### src/rtl/dot_product_ctrl_if.sv
// dot_product_ctrl_if: host command, host write, RAM port and status signals of the dot-product sequencer
interface dot_product_ctrl_if #(
    parameter int ADDR_WIDTH = 4,
    parameter int DATA_WIDTH = 8,
    parameter int ACC_WIDTH  = 20
);
    logic                  start;
    logic [ADDR_WIDTH:0]   len;
    logic [ADDR_WIDTH-1:0] base_a;
    logic [ADDR_WIDTH-1:0] base_b;
    logic                  host_wr_en;
    logic                  host_wr_sel;
    logic [ADDR_WIDTH-1:0] host_wr_addr;
    logic [DATA_WIDTH-1:0] host_wr_data;
    logic                  host_wr_ready;
    logic                  a_wr_en;
    logic                  b_wr_en;
    logic [ADDR_WIDTH-1:0] a_wr_addr;
    logic [ADDR_WIDTH-1:0] b_wr_addr;
    logic [DATA_WIDTH-1:0] a_wr_data;
    logic [DATA_WIDTH-1:0] b_wr_data;
    logic                  a_rd_en;
    logic                  b_rd_en;
    logic [ADDR_WIDTH-1:0] a_rd_addr;
    logic [ADDR_WIDTH-1:0] b_rd_addr;
    logic [DATA_WIDTH-1:0] a_rd_data;
    logic [DATA_WIDTH-1:0] b_rd_data;
    logic                  busy;
    logic                  done;
    logic [ACC_WIDTH-1:0]  result;
    modport master (
        output start, len, base_a, base_b, host_wr_en, host_wr_sel, host_wr_addr, host_wr_data,
        output a_rd_data, b_rd_data,
        input  host_wr_ready, a_wr_en, b_wr_en, a_wr_addr, b_wr_addr, a_wr_data, b_wr_data,
        input  a_rd_en, b_rd_en, a_rd_addr, b_rd_addr, busy, done, result
    );
    modport slave (
        input  start, len, base_a, base_b, host_wr_en, host_wr_sel, host_wr_addr, host_wr_data,
        input  a_rd_data, b_rd_data,
        output host_wr_ready, a_wr_en, b_wr_en, a_wr_addr, b_wr_addr, a_wr_data, b_wr_data,
        output a_rd_en, b_rd_en, a_rd_addr, b_rd_addr, busy, done, result
    );
endinterface

### src/rtl/dot_product_ctrl.sv
// dot_product_ctrl: streams lockstep reads from A/B RAMs, multiply-accumulates, and gates host writes while busy
module dot_product_ctrl #(
    parameter int ADDR_WIDTH = 4,
    parameter int DATA_WIDTH = 8,
    parameter int ACC_WIDTH  = 20
) (
    input logic              clk,
    input logic              rst,
    dot_product_ctrl_if.slave bus
);
    typedef enum logic [1:0] {IDLE, READ, DRAIN} state_t;
    localparam logic [ADDR_WIDTH:0] LEN_ONE = (ADDR_WIDTH+1)'(1);
    localparam logic [ADDR_WIDTH:0] LEN_MAX = LEN_ONE << ADDR_WIDTH;
    localparam logic [ADDR_WIDTH-1:0] ADDR_ONE = ADDR_WIDTH'(1);
    state_t                  r_state;
    logic [ADDR_WIDTH:0]     r_len;
    logic [ADDR_WIDTH:0]     r_idx;
    logic [ADDR_WIDTH-1:0]   r_addr_a;
    logic [ADDR_WIDTH-1:0]   r_addr_b;
    logic                    r_rd_en;
    logic                    r_valid;
    logic                    r_busy;
    logic                    r_done;
    logic [ACC_WIDTH-1:0]    r_acc;
    logic [ACC_WIDTH-1:0]    r_result;
    logic [ADDR_WIDTH:0]     w_len;
    logic [2*DATA_WIDTH-1:0] w_prod;
    logic [ACC_WIDTH-1:0]    w_sum;
    always_comb begin
        w_len  = bus.len > LEN_MAX ? LEN_MAX : bus.len;
        w_prod = (2*DATA_WIDTH)'(bus.a_rd_data) * (2*DATA_WIDTH)'(bus.b_rd_data);
        w_sum  = r_acc + (r_valid ? ACC_WIDTH'(w_prod) : '0);
    end
    // r_valid marks the cycle in which RAM data for a previously issued read is on a/b_rd_data
    always_ff @(posedge clk) begin
        if (rst) begin
            r_state  <= IDLE;
            r_len    <= '0;
            r_idx    <= '0;
            r_addr_a <= '0;
            r_addr_b <= '0;
            r_rd_en  <= 1'b0;
            r_valid  <= 1'b0;
            r_busy   <= 1'b0;
            r_done   <= 1'b0;
            r_acc    <= '0;
            r_result <= '0;
        end else begin
            r_done  <= 1'b0;
            r_valid <= r_rd_en;
            r_acc   <= w_sum;
            case (r_state)
                IDLE: if (bus.start) begin
                    r_acc <= '0;
                    r_idx <= '0;
                    if (w_len == '0) begin
                        r_done   <= 1'b1;
                        r_result <= '0;
                    end else begin
                        r_state  <= READ;
                        r_len    <= w_len;
                        r_addr_a <= bus.base_a;
                        r_addr_b <= bus.base_b;
                        r_rd_en  <= 1'b1;
                        r_busy   <= 1'b1;
                    end
                end
                READ: if (r_idx == r_len - LEN_ONE) begin
                    r_state <= DRAIN;
                    r_rd_en <= 1'b0;
                end else begin
                    r_idx    <= r_idx + LEN_ONE;
                    r_addr_a <= r_addr_a + ADDR_ONE;
                    r_addr_b <= r_addr_b + ADDR_ONE;
                end
                DRAIN: begin
                    r_state  <= IDLE;
                    r_busy   <= 1'b0;
                    r_done   <= 1'b1;
                    r_result <= w_sum;
                end
                default: r_state <= IDLE;
            endcase
        end
    end
    assign bus.a_rd_en       = r_rd_en;
    assign bus.b_rd_en       = r_rd_en;
    assign bus.a_rd_addr     = r_addr_a;
    assign bus.b_rd_addr     = r_addr_b;
    assign bus.busy          = r_busy;
    assign bus.done          = r_done;
    assign bus.result        = r_result;
    assign bus.host_wr_ready = ~r_busy;
    assign bus.a_wr_en       = bus.host_wr_en & ~bus.host_wr_sel & ~r_busy;
    assign bus.b_wr_en       = bus.host_wr_en & bus.host_wr_sel & ~r_busy;
    assign bus.a_wr_addr     = bus.host_wr_addr;
    assign bus.b_wr_addr     = bus.host_wr_addr;
    assign bus.a_wr_data     = bus.host_wr_data;
    assign bus.b_wr_data     = bus.host_wr_data;
endmodule

### src/flat_wrapper.sv
// flat-port wrapper written by rule: the top's interface ports become plain ports
module dot_product_ctrl_flat 
#(
    parameter int ADDR_WIDTH = 4,
    parameter int DATA_WIDTH = 8,
    parameter int ACC_WIDTH  = 20
)
  (clk, rst, bus_start, bus_len, bus_base_a, bus_base_b, bus_host_wr_en, bus_host_wr_sel, bus_host_wr_addr, bus_host_wr_data, bus_a_rd_data, bus_b_rd_data, bus_host_wr_ready, bus_a_wr_en, bus_b_wr_en, bus_a_wr_addr, bus_b_wr_addr, bus_a_wr_data, bus_b_wr_data, bus_a_rd_en, bus_b_rd_en, bus_a_rd_addr, bus_b_rd_addr, bus_busy, bus_done, bus_result);
  dot_product_ctrl_if #(.ADDR_WIDTH(ADDR_WIDTH), .DATA_WIDTH(DATA_WIDTH), .ACC_WIDTH(ACC_WIDTH)) bus_i ();
  input logic clk;
  input logic rst;
  input wire logic [$bits(bus_i.start)-1:0] bus_start;
  input wire logic [$bits(bus_i.len)-1:0] bus_len;
  input wire logic [$bits(bus_i.base_a)-1:0] bus_base_a;
  input wire logic [$bits(bus_i.base_b)-1:0] bus_base_b;
  input wire logic [$bits(bus_i.host_wr_en)-1:0] bus_host_wr_en;
  input wire logic [$bits(bus_i.host_wr_sel)-1:0] bus_host_wr_sel;
  input wire logic [$bits(bus_i.host_wr_addr)-1:0] bus_host_wr_addr;
  input wire logic [$bits(bus_i.host_wr_data)-1:0] bus_host_wr_data;
  input wire logic [$bits(bus_i.a_rd_data)-1:0] bus_a_rd_data;
  input wire logic [$bits(bus_i.b_rd_data)-1:0] bus_b_rd_data;
  output wire logic [$bits(bus_i.host_wr_ready)-1:0] bus_host_wr_ready;
  output wire logic [$bits(bus_i.a_wr_en)-1:0] bus_a_wr_en;
  output wire logic [$bits(bus_i.b_wr_en)-1:0] bus_b_wr_en;
  output wire logic [$bits(bus_i.a_wr_addr)-1:0] bus_a_wr_addr;
  output wire logic [$bits(bus_i.b_wr_addr)-1:0] bus_b_wr_addr;
  output wire logic [$bits(bus_i.a_wr_data)-1:0] bus_a_wr_data;
  output wire logic [$bits(bus_i.b_wr_data)-1:0] bus_b_wr_data;
  output wire logic [$bits(bus_i.a_rd_en)-1:0] bus_a_rd_en;
  output wire logic [$bits(bus_i.b_rd_en)-1:0] bus_b_rd_en;
  output wire logic [$bits(bus_i.a_rd_addr)-1:0] bus_a_rd_addr;
  output wire logic [$bits(bus_i.b_rd_addr)-1:0] bus_b_rd_addr;
  output wire logic [$bits(bus_i.busy)-1:0] bus_busy;
  output wire logic [$bits(bus_i.done)-1:0] bus_done;
  output wire logic [$bits(bus_i.result)-1:0] bus_result;
  assign bus_i.start = bus_start;
  assign bus_i.len = bus_len;
  assign bus_i.base_a = bus_base_a;
  assign bus_i.base_b = bus_base_b;
  assign bus_i.host_wr_en = bus_host_wr_en;
  assign bus_i.host_wr_sel = bus_host_wr_sel;
  assign bus_i.host_wr_addr = bus_host_wr_addr;
  assign bus_i.host_wr_data = bus_host_wr_data;
  assign bus_i.a_rd_data = bus_a_rd_data;
  assign bus_i.b_rd_data = bus_b_rd_data;
  assign bus_host_wr_ready = bus_i.host_wr_ready;
  assign bus_a_wr_en = bus_i.a_wr_en;
  assign bus_b_wr_en = bus_i.b_wr_en;
  assign bus_a_wr_addr = bus_i.a_wr_addr;
  assign bus_b_wr_addr = bus_i.b_wr_addr;
  assign bus_a_wr_data = bus_i.a_wr_data;
  assign bus_b_wr_data = bus_i.b_wr_data;
  assign bus_a_rd_en = bus_i.a_rd_en;
  assign bus_b_rd_en = bus_i.b_rd_en;
  assign bus_a_rd_addr = bus_i.a_rd_addr;
  assign bus_b_rd_addr = bus_i.b_rd_addr;
  assign bus_busy = bus_i.busy;
  assign bus_done = bus_i.done;
  assign bus_result = bus_i.result;
  dot_product_ctrl #(.ADDR_WIDTH(ADDR_WIDTH), .DATA_WIDTH(DATA_WIDTH), .ACC_WIDTH(ACC_WIDTH)) u_core (.clk(clk), .rst(rst), .bus(bus_i));
endmodule
### config.mk
export PLATFORM = ihp-sg13g2
export DESIGN_NAME = dot_product_ctrl_flat
export DESIGN_NICKNAME = d
export VERILOG_FILES = /design/src/rtl/dot_product_ctrl_if.sv /design/src/rtl/dot_product_ctrl.sv /design/src/flat_wrapper.sv
export SDC_FILE = /design/constraint.sdc
export NUM_CORES = 1
export LEC_CHECK = 0
export ABC_AREA = 1
export BUFFER_PORTS_ARGS = -buffer_cell sg13g2_buf_1
export CAP_MARGIN = 20
export CORE_MARGIN = 18
export CORE_UTILIZATION = 55
export CTS_CLUSTER_DIAMETER = 40
export DETAILED_ROUTE_END_ITERATION = 8
export GPL_ROUTABILITY_DRIVEN = 0
export PLACE_DENSITY = 0.78
export SLEW_MARGIN = 15
export SYNTH_ARGS = -nofsm -noshare
export SYNTH_HDL_FRONTEND = slang
export SYNTH_SLANG_ARGS = --single-unit
### constraint.sdc
create_clock -name clk -period 9.8 [get_ports clk]
set_input_delay 1.96 -clock clk [delete_from_list [all_inputs] [get_ports clk]]
set_output_delay 1.96 -clock clk [all_outputs]
set_load 0.05 [all_outputs]
-- Yosys cells after proc, flatten, opt, wreduce, memory -nomap -nowiden
Index checks and enable logic that the tools add are counted.
- $add $sub $neg: 5
- $mul: 1
- order comparisons: 1
- eq/ne operators: 8
- muxes and demuxes: 30
- bitwise logic cells: 7
- reduce and logical (&&, ||, !) cells: 11
- operators with widths (cell ; count):
    $mux 20 ; 4
    $pmux 20 s2 ; 1
    $mux 4 ; 6
    $add 20x20->20 ; 1
    $mul 8x8->16 ; 1
    $mux 16 ; 1
    $pmux 4 s2 ; 2
    $mux 5 ; 3
    $reduce_and 3->1 ; 5
    $pmux 5 s2 ; 1
    $add 4x1->4 const B ; 2
    $reduce_and 4->1 ; 2
    $mux 2 ; 3
    $ne 2x2->1 const B ; 3
    $pmux 1 s2 ; 3
    $add 5x1->5 const B ; 1
    $eq 5x5->1 ; 1
    $gt 5x5->1 const B ; 1
    $logic_not 5->1 ; 1
    $mux 1 ; 5
    $sub 5x1->5 const B ; 1
    $and 1x1->1 ; 4
    $ne 2x1->1 const B ; 2
    $pmux 2 s2 ; 1
    5 further kinds ; 8
- register bits after elaboration: 64
- input port bits: 46
- output and inout port bits: 59
- word-level logic and storage cells: 74

-- Logic depth before layout (Yosys ltp)
Gate-level depths: netlist of run 1.
- depth in word-level cells: 6
- depth in mapped cells: 39
- depth with buffers taken out: 38

-- Worst setup path before layout of run 1
No wires, ideal clock.
- path kind: input to register
- start point: input bus_a_rd_data[1]
- end point: register u_core.r_result[19] (netlist: u_core.bus.result[19])
- library setup time: 0.125 ns
- data arrival time: 4.557 ns
- required time: 9.675 ns
- slack: 5.118 ns
- stages on the path: 34
- path buffers: 1
- cell sequence: buf_16 -> nand2_2 -> nor2_2 -> xnor2_1 -> xnor2_1 -> xor2_1 -> xnor2_1 -> xnor2_1 -> nand2_2 -> inv_4 -> a21oi_2 -> o21ai_1 -> nand2_2 -> nand3_1 -> nand2_1 -> nor2b_1 -> nor2b_1 -> nor2_1 -> nand2_1 -> nand2_1 -> nand2_1 -> nand2_1 -> nand2_1 -> nand2_1 -> nand2_2 -> nand2_2 -> nand2_2 -> nand2_2 -> nand3_1 -> nand2_2 -> nand4_1 -> nand2_2 -> nand3_1 -> a21oi_2
- word-level cells in the longest chain between the ends: 4
- ends and longest elaborated chain (element ; RTL line ; source):
    start, declared ; flat_wrapper.sv:20 ; input wire logic [$bits(bus_i.a_rd_data)-1:0] bus_a_rd_data;
    $mul 8x8->16 ; dot_product_ctrl.sv:31 ; w_prod = (2*DATA_WIDTH)'(bus.a_rd_data) * (2*DATA_WIDTH)'(bus.b_rd_data);
    $mux 16 ; dot_product_ctrl.sv:32 ; w_sum = r_acc + (r_valid ? ACC_WIDTH'(w_prod) : '0);
    $add 20x20->20 ; dot_product_ctrl.sv:32 ;
    $pmux 20 s2 ; dot_product_ctrl.sv:52 ; case (r_state)
    end signal, assigned ; dot_product_ctrl.sv:80 ; r_result <= w_sum;
    end, declared ; dot_product_ctrl.sv:25 ; logic [ACC_WIDTH-1:0] r_result;
Every way passes these cells.
A chain may end at the register's enable or synchronous reset.

-- Final worst setup path of run 1
- start point: input bus_a_rd_data[3]
- end point: register u_core.r_result[16] (netlist: u_core.bus.result[16])
The elaborated chain is that of the path after synthesis.

==> impl_metrics.yaml, run 1 <==
final_layout:
  area_growth_pct: 10.3
  drive_gt1_share_pct: 6.67
  final_nets: 1053
  fillerInstances: 1065
  fin_util_pct: 62.8
  diodes: 0
drt:
  drt_iter0_drc: 193
  drt-total-wl_mm: 18.1
  viasPerCell: 5.20
  dr_total_vias: 5226
  ant_nets: 0
  wl_metal3_mm: 7.16
  drt-metal2-wl_mm: 10.2
  first_pass_iters: 4
  avgRoutedWirePerCell_um: 18.0
  drc: 0
  route.metal4.wl_um: 680
die:
  core_area_sq_um: 19000
  ios: 105
  start_util_pct: 56.9
  design.die.area_sq_um: 31000
  die_w_um: 176
  placementRows: 36
  tap_cells: 0
  chipHeight_um: 176
sta:
  fin_crit_ns: 5.02
  drv_fanout: 1
  drv_slew: 0
  fin_skew_ns: 0.00414
  worst_pin_slew_ns: 0.288
  finalHoldViolCount: 0
  maxSlewHeadroom_pct: 88.5
  setup_viol: 0
  rsz0062_at_grt: "false"
  tns_ns: 0
  fmax_mhz: 199
  fin_crit_sh_pct: 51.3
global_routing:
  grt_max_degree: 17
  overflow: 0
  grt_pass1_wl_mm: 30.6
  grt_usage_pct: 8.14
  antenna_found_initial: 0
  grt_pass1_vias: 5328
cts:
  cts_tree: "done"
  cts.repair.resized: 0
  cts_buffers: 17
  clockRootBuffer: "buf_8"
  clkSinkCount: 64
  clk_path_buf_depth: 2
  post-cts-setup-buffer-count: 0
  htreeDepth: 4
  clock_latency_ns: 0.29
  clk_pin_slew_ns: 0.03
  cts_hold_buf: 0
power:
  power_frac_clock_pct: 32.7
  switching_power_uw: 278
  internal_power_uw: 740
  p_leak_nw: 494
  peakVddDrop_mv: 1.47
  combinationalPowerShare_pct: 29.0
  switching_share_pct: 27.3
  seqPwrFrac_pct: 38.3
  p_per_area_nw_per_um2: 85.3
setup_path:
  worstSetupPathType: "input pin to register"
  worstPathArrival_ns: 5.18
  end_kind: "register"
  slowest_delay_ns: 0.22
  path_common_cell: "nand2_2"
  cp-start-kind: "input pin"
  critical_path_required_ns: 9.96
  critPathSlowestCell: "nand3_1"
  cp_max_fo: 8
yosys:
  syn_inst: 894
  ys_seq_elements: 64
  yosysWarnings: 1
  yosysSeqAreaShare_pct: 29.0
  ys_types: 33
  synthFlopType: "dfrbpq_1"
  synth_area_sq_um: 10800
  synth_area_per_cell_sq_um: 12.1
placed_design:
  io_buffers: 68
  hpwl_mm: 15.0
hold_path:
  hold_path_class: "register to register"
run:
  maxCapViolations: 0
run_status:
  violations: "fanout limit"
  status: "complete, but fails checks"
[power by group through the flow]
stage | Clock (mW) | Combinational [mW] | Sequential (mW)
floorplan | 0 | 0.248 | 0.406
global placement | 0 | 0.287 | 0.392
detailed placement | 0 | 0.294 | 0.393
CTS | 0.337 | 0.296 | 0.390
global route | 0.347 | 0.330 | 0.392
finish | 0.332 | 0.296 | 0.390
[kinds of logic after synthesis]
logic type      after synthesis  synth area share, %
other cells                   1               0.0671
compound gates              110                 9.71
buf+inv                     157                 11.9
xor+xnor                    104                 14.0
flops                        64                 29.0
simple gates                458                 35.4
[synth_stat cells (all sizes together), types with 2 or more instances]
| cell type | instances | area share [%] |
|---|---|---|
| buf | 55 | 6.6 |
| nand2b | 51 | 4.5 |
| inv | 102 | 5.3 |
| and3 | 4 | 0.47 |
| dfrbpq | 64 | 29 |
| nor2b | 25 | 2.1 |
| xor2 | 32 | 4.3 |
| nor3 | 10 | 0.84 |
| a22oi | 10 | 1.0 |
| nand3 | 64 | 5.4 |
| nand4 | 2 | 0.20 |
| a21o | 2 | 0.23 |
| nand3b | 2 | 0.23 |
| nor2 | 73 | 5.0 |
| nand2 | 212 | 15 |
| and2 | 13 | 1.1 |
| o21ai | 34 | 2.9 |
| a21oi | 64 | 5.6 |
| xnor2 | 72 | 9.7 |
[registers in the layout (all words and copies together) (netlist names)]
register,cells
u_core.bus.result,20
u_core.r_acc,20
u_core.r_idx,5
u_core.r_len,5
u_core.bus.a_rd_addr,4
u_core.bus.b_rd_addr,4
u_core.r_state,2
u_core.bus.a_rd_en,1
u_core.bus.busy,1
u_core.bus.done,1
u_core.r_valid,1
[final cells by class]
type | count | area, sq um | share of cell area [%]
repair buffers | 86 | 624 | 5.23
clock buffers | 17 | 749 | 6.28
flip-flops and latches | 64 | 3140 | 26.3
inverters | 102 | 568 | 4.76
multi-input cells | 672 | 6390 | 53.5
tie cells | 64 | 464 | 3.89
[cells in the final DEF (no fill, tap or decap)]
master	Yosys	final
nand2_1	180	180
and3_1	4	4
nand2_2	32	32
nand3b_1	2	2
nor2_1	69	69
and2_1	13	13
nor2b_1	24	24
nand4_1	2	2
inv_1	99	99
nand2b_1	46	46
buf_8	9	1
a22oi_1	10	10
nand3_1	64	64
inv_4	2	2
a21o_1	2	2
or2_1	1	1
xor2_1	32	32
tiehi	1	64
inv_2	1	1
nor4_1	1	1
buf_1	37	86
buf_16	4	16
o21ai_1	34	34
a21oi_1	59	59
nor3_1	10	10
nand2b_2	5	5
xnor2_1	72	72
dfrbpq_1	64	64
nor2b_2	1	1
a21oi_2	5	5
nor2_2	4	4
[worst paths after layout]
path,start,end,slack (ns),cells after the start
hold reg to reg,u_core.bus.result[0],u_core.bus.result[0],0.30,2
setup reg to reg,u_core.r_valid,u_core.bus.result[16],6.86,28
setup / recovery,bus_a_rd_data[3],u_core.bus.result[16],4.78,34
hold / removal,u_core.bus.result[0],u_core.bus.result[0],0.30,2
[through the flow]
step                area (sq um)  instances  hold slack [ns]  setup slack [ns]  power, mW
global placement           11200        988            0.292              4.65      0.679
global route               11900       1005            0.310              4.39       1.07
CTS                        11900       1005            0.304              4.78       1.02
detailed placement         11200        988            0.295              4.52      0.687
finish                     11900       1005            0.298              4.78       1.02
floorplan                  11300        957            0.274              5.12      0.654
[layer usage]
layer	vias to the layer above	part of all wire, %	track usage (%)
Metal3	83	40	11.6
Metal2	2171	57	21.6
Metal4	0	3.8	0.614
Metal5	-	0	0
Metal1	2972	-	-
[worst max-delay path, delay by kind of cell]
| family | cells | cell delay (ns) |
|---|---|---|
| simple gates | 25 | 1.91 |
| compound gates | 3 | 0.39 |
| xor+xnor | 4 | 0.69 |
| buf+inv | 2 | 0.24 |
Note: power is estimated with default switching activity, not from simulation.
==> run 2: changes to the inputs <==
--- a/config.mk
+++ b/config.mk
@@ -9,11 +9,11 @@
 export BUFFER_PORTS_ARGS = -buffer_cell sg13g2_buf_1
 export CAP_MARGIN = 20
 export CORE_MARGIN = 18
-export CORE_UTILIZATION = 55
+export CORE_UTILIZATION = 54
 export CTS_CLUSTER_DIAMETER = 40
 export DETAILED_ROUTE_END_ITERATION = 8
 export GPL_ROUTABILITY_DRIVEN = 0
-export PLACE_DENSITY = 0.78
+export PLACE_DENSITY = 0.8
 export SLEW_MARGIN = 15
 export SYNTH_ARGS = -nofsm -noshare
 export SYNTH_HDL_FRONTEND = slang
==> constraint.sdc (replaced) <==
create_clock -name clk -period 4.4 [get_ports clk]
set_input_delay 0.88 -clock clk [delete_from_list [all_inputs] [get_ports clk]]
set_output_delay 0.88 -clock clk [all_outputs]
set_load 0.05 [all_outputs]
==> run 2 against run 1 <==
Net effect: the run still ends with fanout limit unresolved; die area is 1.5% higher; final cell count hardly changed; combinational power up 120%; utilization is 2.4 points lower; count of clock-buffer cells in the layout is the same; worst setup slack got worse by 4.2 ns; total power grew 120%; clock skew up 0.0022 ns; sequential share of layout area barely moved; critical path type unchanged; largest power group unchanged; highest routed layer unchanged.
==> impl_metrics.yaml, run 2 (synthesized netlist as in run 1, its figures left out) <==
drt:
  route.metal4.wl_um: 694
  first_pass_iters: 4
  wl_metal3_mm: 6.55
  ant_nets: 0
  drc: 0
  drt_iter0_drc: 180
  drt-total-wl_mm: 17.6
  drt-metal2-wl_mm: 10.4
  avgRoutedWirePerCell_um: 17.6
  dr_total_vias: 5213
  viasPerCell: 5.19
cts:
  post-cts-setup-buffer-count: 0
  cts_buffers: 17
  clkSinkCount: 64
  htreeDepth: 4
  cts_hold_buf: 0
  clock_latency_ns: 0.29
  cts_tree: "done"
  clockRootBuffer: "buf_8"
  cts.repair.resized: 0
  clk_path_buf_depth: 2
  clk_pin_slew_ns: 0.03
hold_path:
  worstHoldStart: "u_core.bus.result[13]"
  hold_path_class: "register to register"
setup_path:
  worstPathArrival_ns: 4.04
  slowest_delay_ns: 0.19
  cp_max_fo: 8
  r2r-start: "u_core.r_valid"
  cp-start-kind: "input pin"
  worstSetupPathType: "input pin to register"
  crit_path_start: "bus_a_rd_data[1]"
  path_common_cell: "nand2_2"
  critical_path_required_ns: 4.57
  critPathSlowestCell: "xnor2_1"
  end_kind: "register"
power:
  peakVddDrop_mv: 5.31
  p_per_area_nw_per_um2: 190
  p_leak_nw: 544
  switching_share_pct: 27.1
  switching_power_uw: 614
  p_total_mw: 2.26
  power_frac_clock_pct: 32.8
  combinationalPowerShare_pct: 28.9
  internal_power_mw: 1.65
  seqPwrFrac_pct: 38.3
run:
  maxCapViolations: 0
run_status:
  violations: "fanout limit"
  status: "complete, but fails checks"
final_layout:
  layout_commonest_cell: "nand2_1"
  finalInstanceArea_sq_um: 11900
  stdcell_count: 1004
  diodes: 0
  area_growth_pct: 10.3
  final_cell_mix: "nand2_1, inv_1, buf_1, xnor2_1, nor2_1"
  fillerInstances: 1100
  drive_gt1_share_pct: 6.67
  fin_util_pct: 60.4
  final_nets: 1052
global_routing:
  overflow: 0
  antenna_found_initial: 0
  grt_max_degree: 17
  grt_pass1_vias: 5294
  grt_usage_pct: 7.92
  grt_pass1_wl_mm: 29.9
die:
  start_util_pct: 54.8
  die_w_um: 177
  chipHeight_um: 177
  core_area_sq_um: 19700
  placementRows: 37
  design.die.area_sq_um: 31500
  ios: 105
  tap_cells: 0
placed_design:
  placed_area_sq_um: 11200
  io_buffers: 68
  hpwl_mm: 14.8
  place_inst: 987
  place_ws_ns: 0.234
sta:
  fmax_mhz: 258
  drv_fanout: 1
  tns_ns: 0
  worst_pin_slew_ns: 0.271
  finalHoldViolCount: 0
  worst_slack_ns: 0.528
  setup_viol: 0
  rsz0062_at_grt: "false"
  drv_slew: 0
  maxSlewHeadroom_pct: 89.2
  fin_skew_ns: 0.00638
  whs_ns: 0.302
  fin_crit_ns: 3.87
  fin_crit_sh_pct: 88.0
-- run 2: cell types whose count changed in the layout (fill, tap and decap cells not counted) --
cell   delta
buf_1     -1
-- run 2: cell type report --
| type | instances | area [sq um] | area share [%] |
|---|---|---|---|
| Sequential cell | 64 | 3140 | 26.3 |
| Tie cell | 64 | 464 | 3.90 |
| Inverter | 102 | 568 | 4.76 |
| Clock buffer | 17 | 749 | 6.29 |
| Multi-Input combinational cell | 672 | 6390 | 53.6 |
| Timing Repair Buffer | 85 | 617 | 5.18 |
-- run 2: metal layers --
layer	share of wire (%)	up-vias	track usage, %
Metal1	-	2977	-
Metal2	59	2135	21.4
Metal3	37	101	11.1
Metal4	3.9	0	0.490
Metal5	0	-	0
-- run 2: final timing paths --
path                      endpoint  slack [ns]  depth (start not counted)
min reg2reg  u_core.bus.result[13]        0.30                          2
max          u_core.bus.result[17]        0.53                         32
min          u_core.bus.result[13]        0.30                          2
max reg2reg  u_core.bus.result[17]        1.51                         28
-- run 2: critical path: cells and delay by family --
kind                      cells  cell delay (ns)
and+or+nand+nor              22             1.74
xor gates and xnor gates      5             0.76
AOI/OAI and AO/OA             4             0.47
buffers and inverters         1             0.17
-- run 2: power by group through the flow --
stage | registers, mW | clock network [mW] | logic, mW
after floorplan | 0.903 | 0 | 0.553
final | 0.867 | 0.742 | 0.653
after CTS | 0.867 | 0.752 | 0.654
after global routing | 0.871 | 0.780 | 0.732
after global placement | 0.873 | 0 | 0.636
after detailed placement | 0.874 | 0 | 0.650
==> run 3: changes to the inputs <==
--- a/config.mk
+++ b/config.mk
@@ -9,11 +9,11 @@
 export BUFFER_PORTS_ARGS = -buffer_cell sg13g2_buf_1
 export CAP_MARGIN = 20
 export CORE_MARGIN = 18
-export CORE_UTILIZATION = 54
+export CORE_UTILIZATION = 55
 export CTS_CLUSTER_DIAMETER = 40
 export DETAILED_ROUTE_END_ITERATION = 8
 export GPL_ROUTABILITY_DRIVEN = 0
-export PLACE_DENSITY = 0.8
+export PLACE_DENSITY = 0.78
 export SLEW_MARGIN = 15
 export SYNTH_ARGS = -nofsm -noshare
 export SYNTH_HDL_FRONTEND = slang
==> constraint.sdc (replaced) <==
create_clock -name clk -period 4.5 [get_ports clk]
set_input_delay 0.9 -clock clk [delete_from_list [all_inputs] [get_ports clk]]
set_output_delay 0.9 -clock clk [all_outputs]
set_load 0.05 [all_outputs]
==> run 3 against run 2 <==
Net effect: the run still ends with fanout limit unresolved; critical path depth up 2; sequential share of layout area about the same; register-to-register slack better by 0.04 ns; worst setup slack better by 0.031 ns; cell area about the same; count of clock-buffer cells in the layout unchanged; utilization up 2.4 points; final cell count about the same; global-route usage up 0.29 points; via count up 1.6%; clock skew up 0.0011 ns; critical endpoint is now u_core.bus.result[16].
==> impl_metrics.yaml, run 3 (synthesized netlist as in run 1, its figures left out) <==
final_layout:
  final_cell_mix: "nand2_1, inv_1, buf_1, xnor2_1, nor2_1"
  area_growth_pct: 10.3
  drive_gt1_share_pct: 6.67
  diodes: 0
  layout_commonest_cell: "nand2_1"
  finalInstanceArea_sq_um: 11900
  final_nets: 1053
  fillerInstances: 1072
die:
  start_util_pct: 56.9
  chipHeight_um: 176
  core_area_sq_um: 19000
  die_w_um: 176
  tap_cells: 0
  placementRows: 36
  design.die.area_sq_um: 31000
  ios: 105
power:
  p_leak_nw: 496
  switching_share_pct: 27.3
  internal_power_mw: 1.61
  seqPwrFrac_pct: 38.3
  combinationalPowerShare_pct: 29.0
  peakVddDrop_mv: 5.83
  power_frac_clock_pct: 32.7
  p_per_area_nw_per_um2: 186
  switching_power_uw: 606
global_routing:
  use_metal2_pct: 21.9
  use_metal3_pct: 11.8
  grt_max_degree: 17
  grt_usage_pct: 8.22
  busiest_layer: "Metal2"
  overflow: 0
  grt_pass1_wl_mm: 30.8
  antenna_found_initial: 0
  grt_pass1_vias: 5241
  globalRoutemetal4Util_pct: 0.482
cts:
  clk_path_buf_depth: 2
  clk_pin_slew_ns: 0.03
  cts_buffers: 17
  post-cts-setup-buffer-count: 0
  cts.repair.resized: 0
  cts_hold_buf: 0
  htreeDepth: 4
  cts_tree: "done"
  clkSinkCount: 64
  clock_latency_ns: 0.29
  clockRootBuffer: "buf_8"
sta:
  fin_crit_ns: 3.94
  fin_crit_sh_pct: 87.6
  drv_slew: 0
  drv_fanout: 1
  rsz0062_at_grt: "false"
  worst_pin_slew_ns: 0.308
  fmax_mhz: 254
  setup_viol: 0
  tns_ns: 0
  maxSlewHeadroom_pct: 87.7
  whs_ns: 0.301
  fin_skew_ns: 0.00746
  finalHoldViolCount: 0
setup_path:
  cp_top_family: "simple AND/OR/NAND/NOR gates"
  worstPathArrival_ns: 4.10
  critPathSlowestCell: "nand3_1"
  worstSetupPathType: "input pin to register"
  path_common_cell: "nand2_2"
  cp_max_fo: 8
  r2r-start: "u_core.r_valid"
  crit_path_start: "bus_a_rd_data[3]"
  worst-path-buf-inv: 2
  slowest_delay_ns: 0.21
  critical_path_required_ns: 4.66
  end_kind: "register"
  cp-start-kind: "input pin"
drt:
  dr_total_vias: 5295
  avgRoutedWirePerCell_um: 18.3
  drt-total-wl_mm: 18.4
  viasPerCell: 5.27
  drt_iter0_drc: 165
  first_pass_iters: 4
  ant_nets: 0
  drc: 0
placed_design:
  io_buffers: 68
  hpwl_mm: 15.0
  placed_area_sq_um: 11200
hold_path:
  worstHoldStart: "u_core.bus.result[11]"
  hold_path_class: "register to register"
run_status:
  violations: "fanout limit"
  status: "complete, but fails checks"
run:
  maxCapViolations: 0
[run 3: power groups by stage]
stage	combinational, mW	clock [mW]	sequential, mW
final	0.644	0.725	0.849
after global routing	0.716	0.759	0.853
after CTS	0.643	0.736	0.849
after detailed placement	0.638	0	0.855
after global placement	0.625	0	0.854
after floorplan	0.541	0	0.883
[run 3: per-layer routing]
layer	up-vias	routed length (um)	part of all wire [%]
Metal5	-	0	0
Metal4	0	750	4.1
Metal3	113	7220	39
Metal2	2208	10500	57
Metal1	2974	-	-
[run 3: area by class of cell]
cell class                 instances  area, sq um  share of cell area (%)
clock buffer                      17          749                    6.28
inverter                         102          568                    4.76
multi-input combinational        672         6390                    53.5
sequential                        64         3140                    26.3
tie                               64          464                    3.89
timing repair buffer              86          624                    5.23
[run 3: final timing paths]
path                           end  cells after the start  slack, ns
min          u_core.bus.result[11]                      2       0.30
max          u_core.bus.result[16]                     34       0.56
max reg2reg  u_core.bus.result[16]                     28       1.55
min reg2reg  u_core.bus.result[11]                      2       0.30
[run 3: metrics by stage]
step	utilization, %	power (mW)	cells	worst slack [ns]
final	62.8	2.22	1005	0.559
after detailed placement	58.8	1.49	988	0.295
after global placement	58.8	1.48	988	0.413
after global routing	62.8	2.33	1005	0.114
after CTS	62.8	2.23	1005	0.570
after floorplan	-	1.42	957	0.878
[run 3: worst min-delay path: cells and delay by family, from the launching register on]
kind | cells | cell delay, ns
compound gates | 1 | 0.05
flops | 1 | 0.17
simple gates | 1 | 0.04
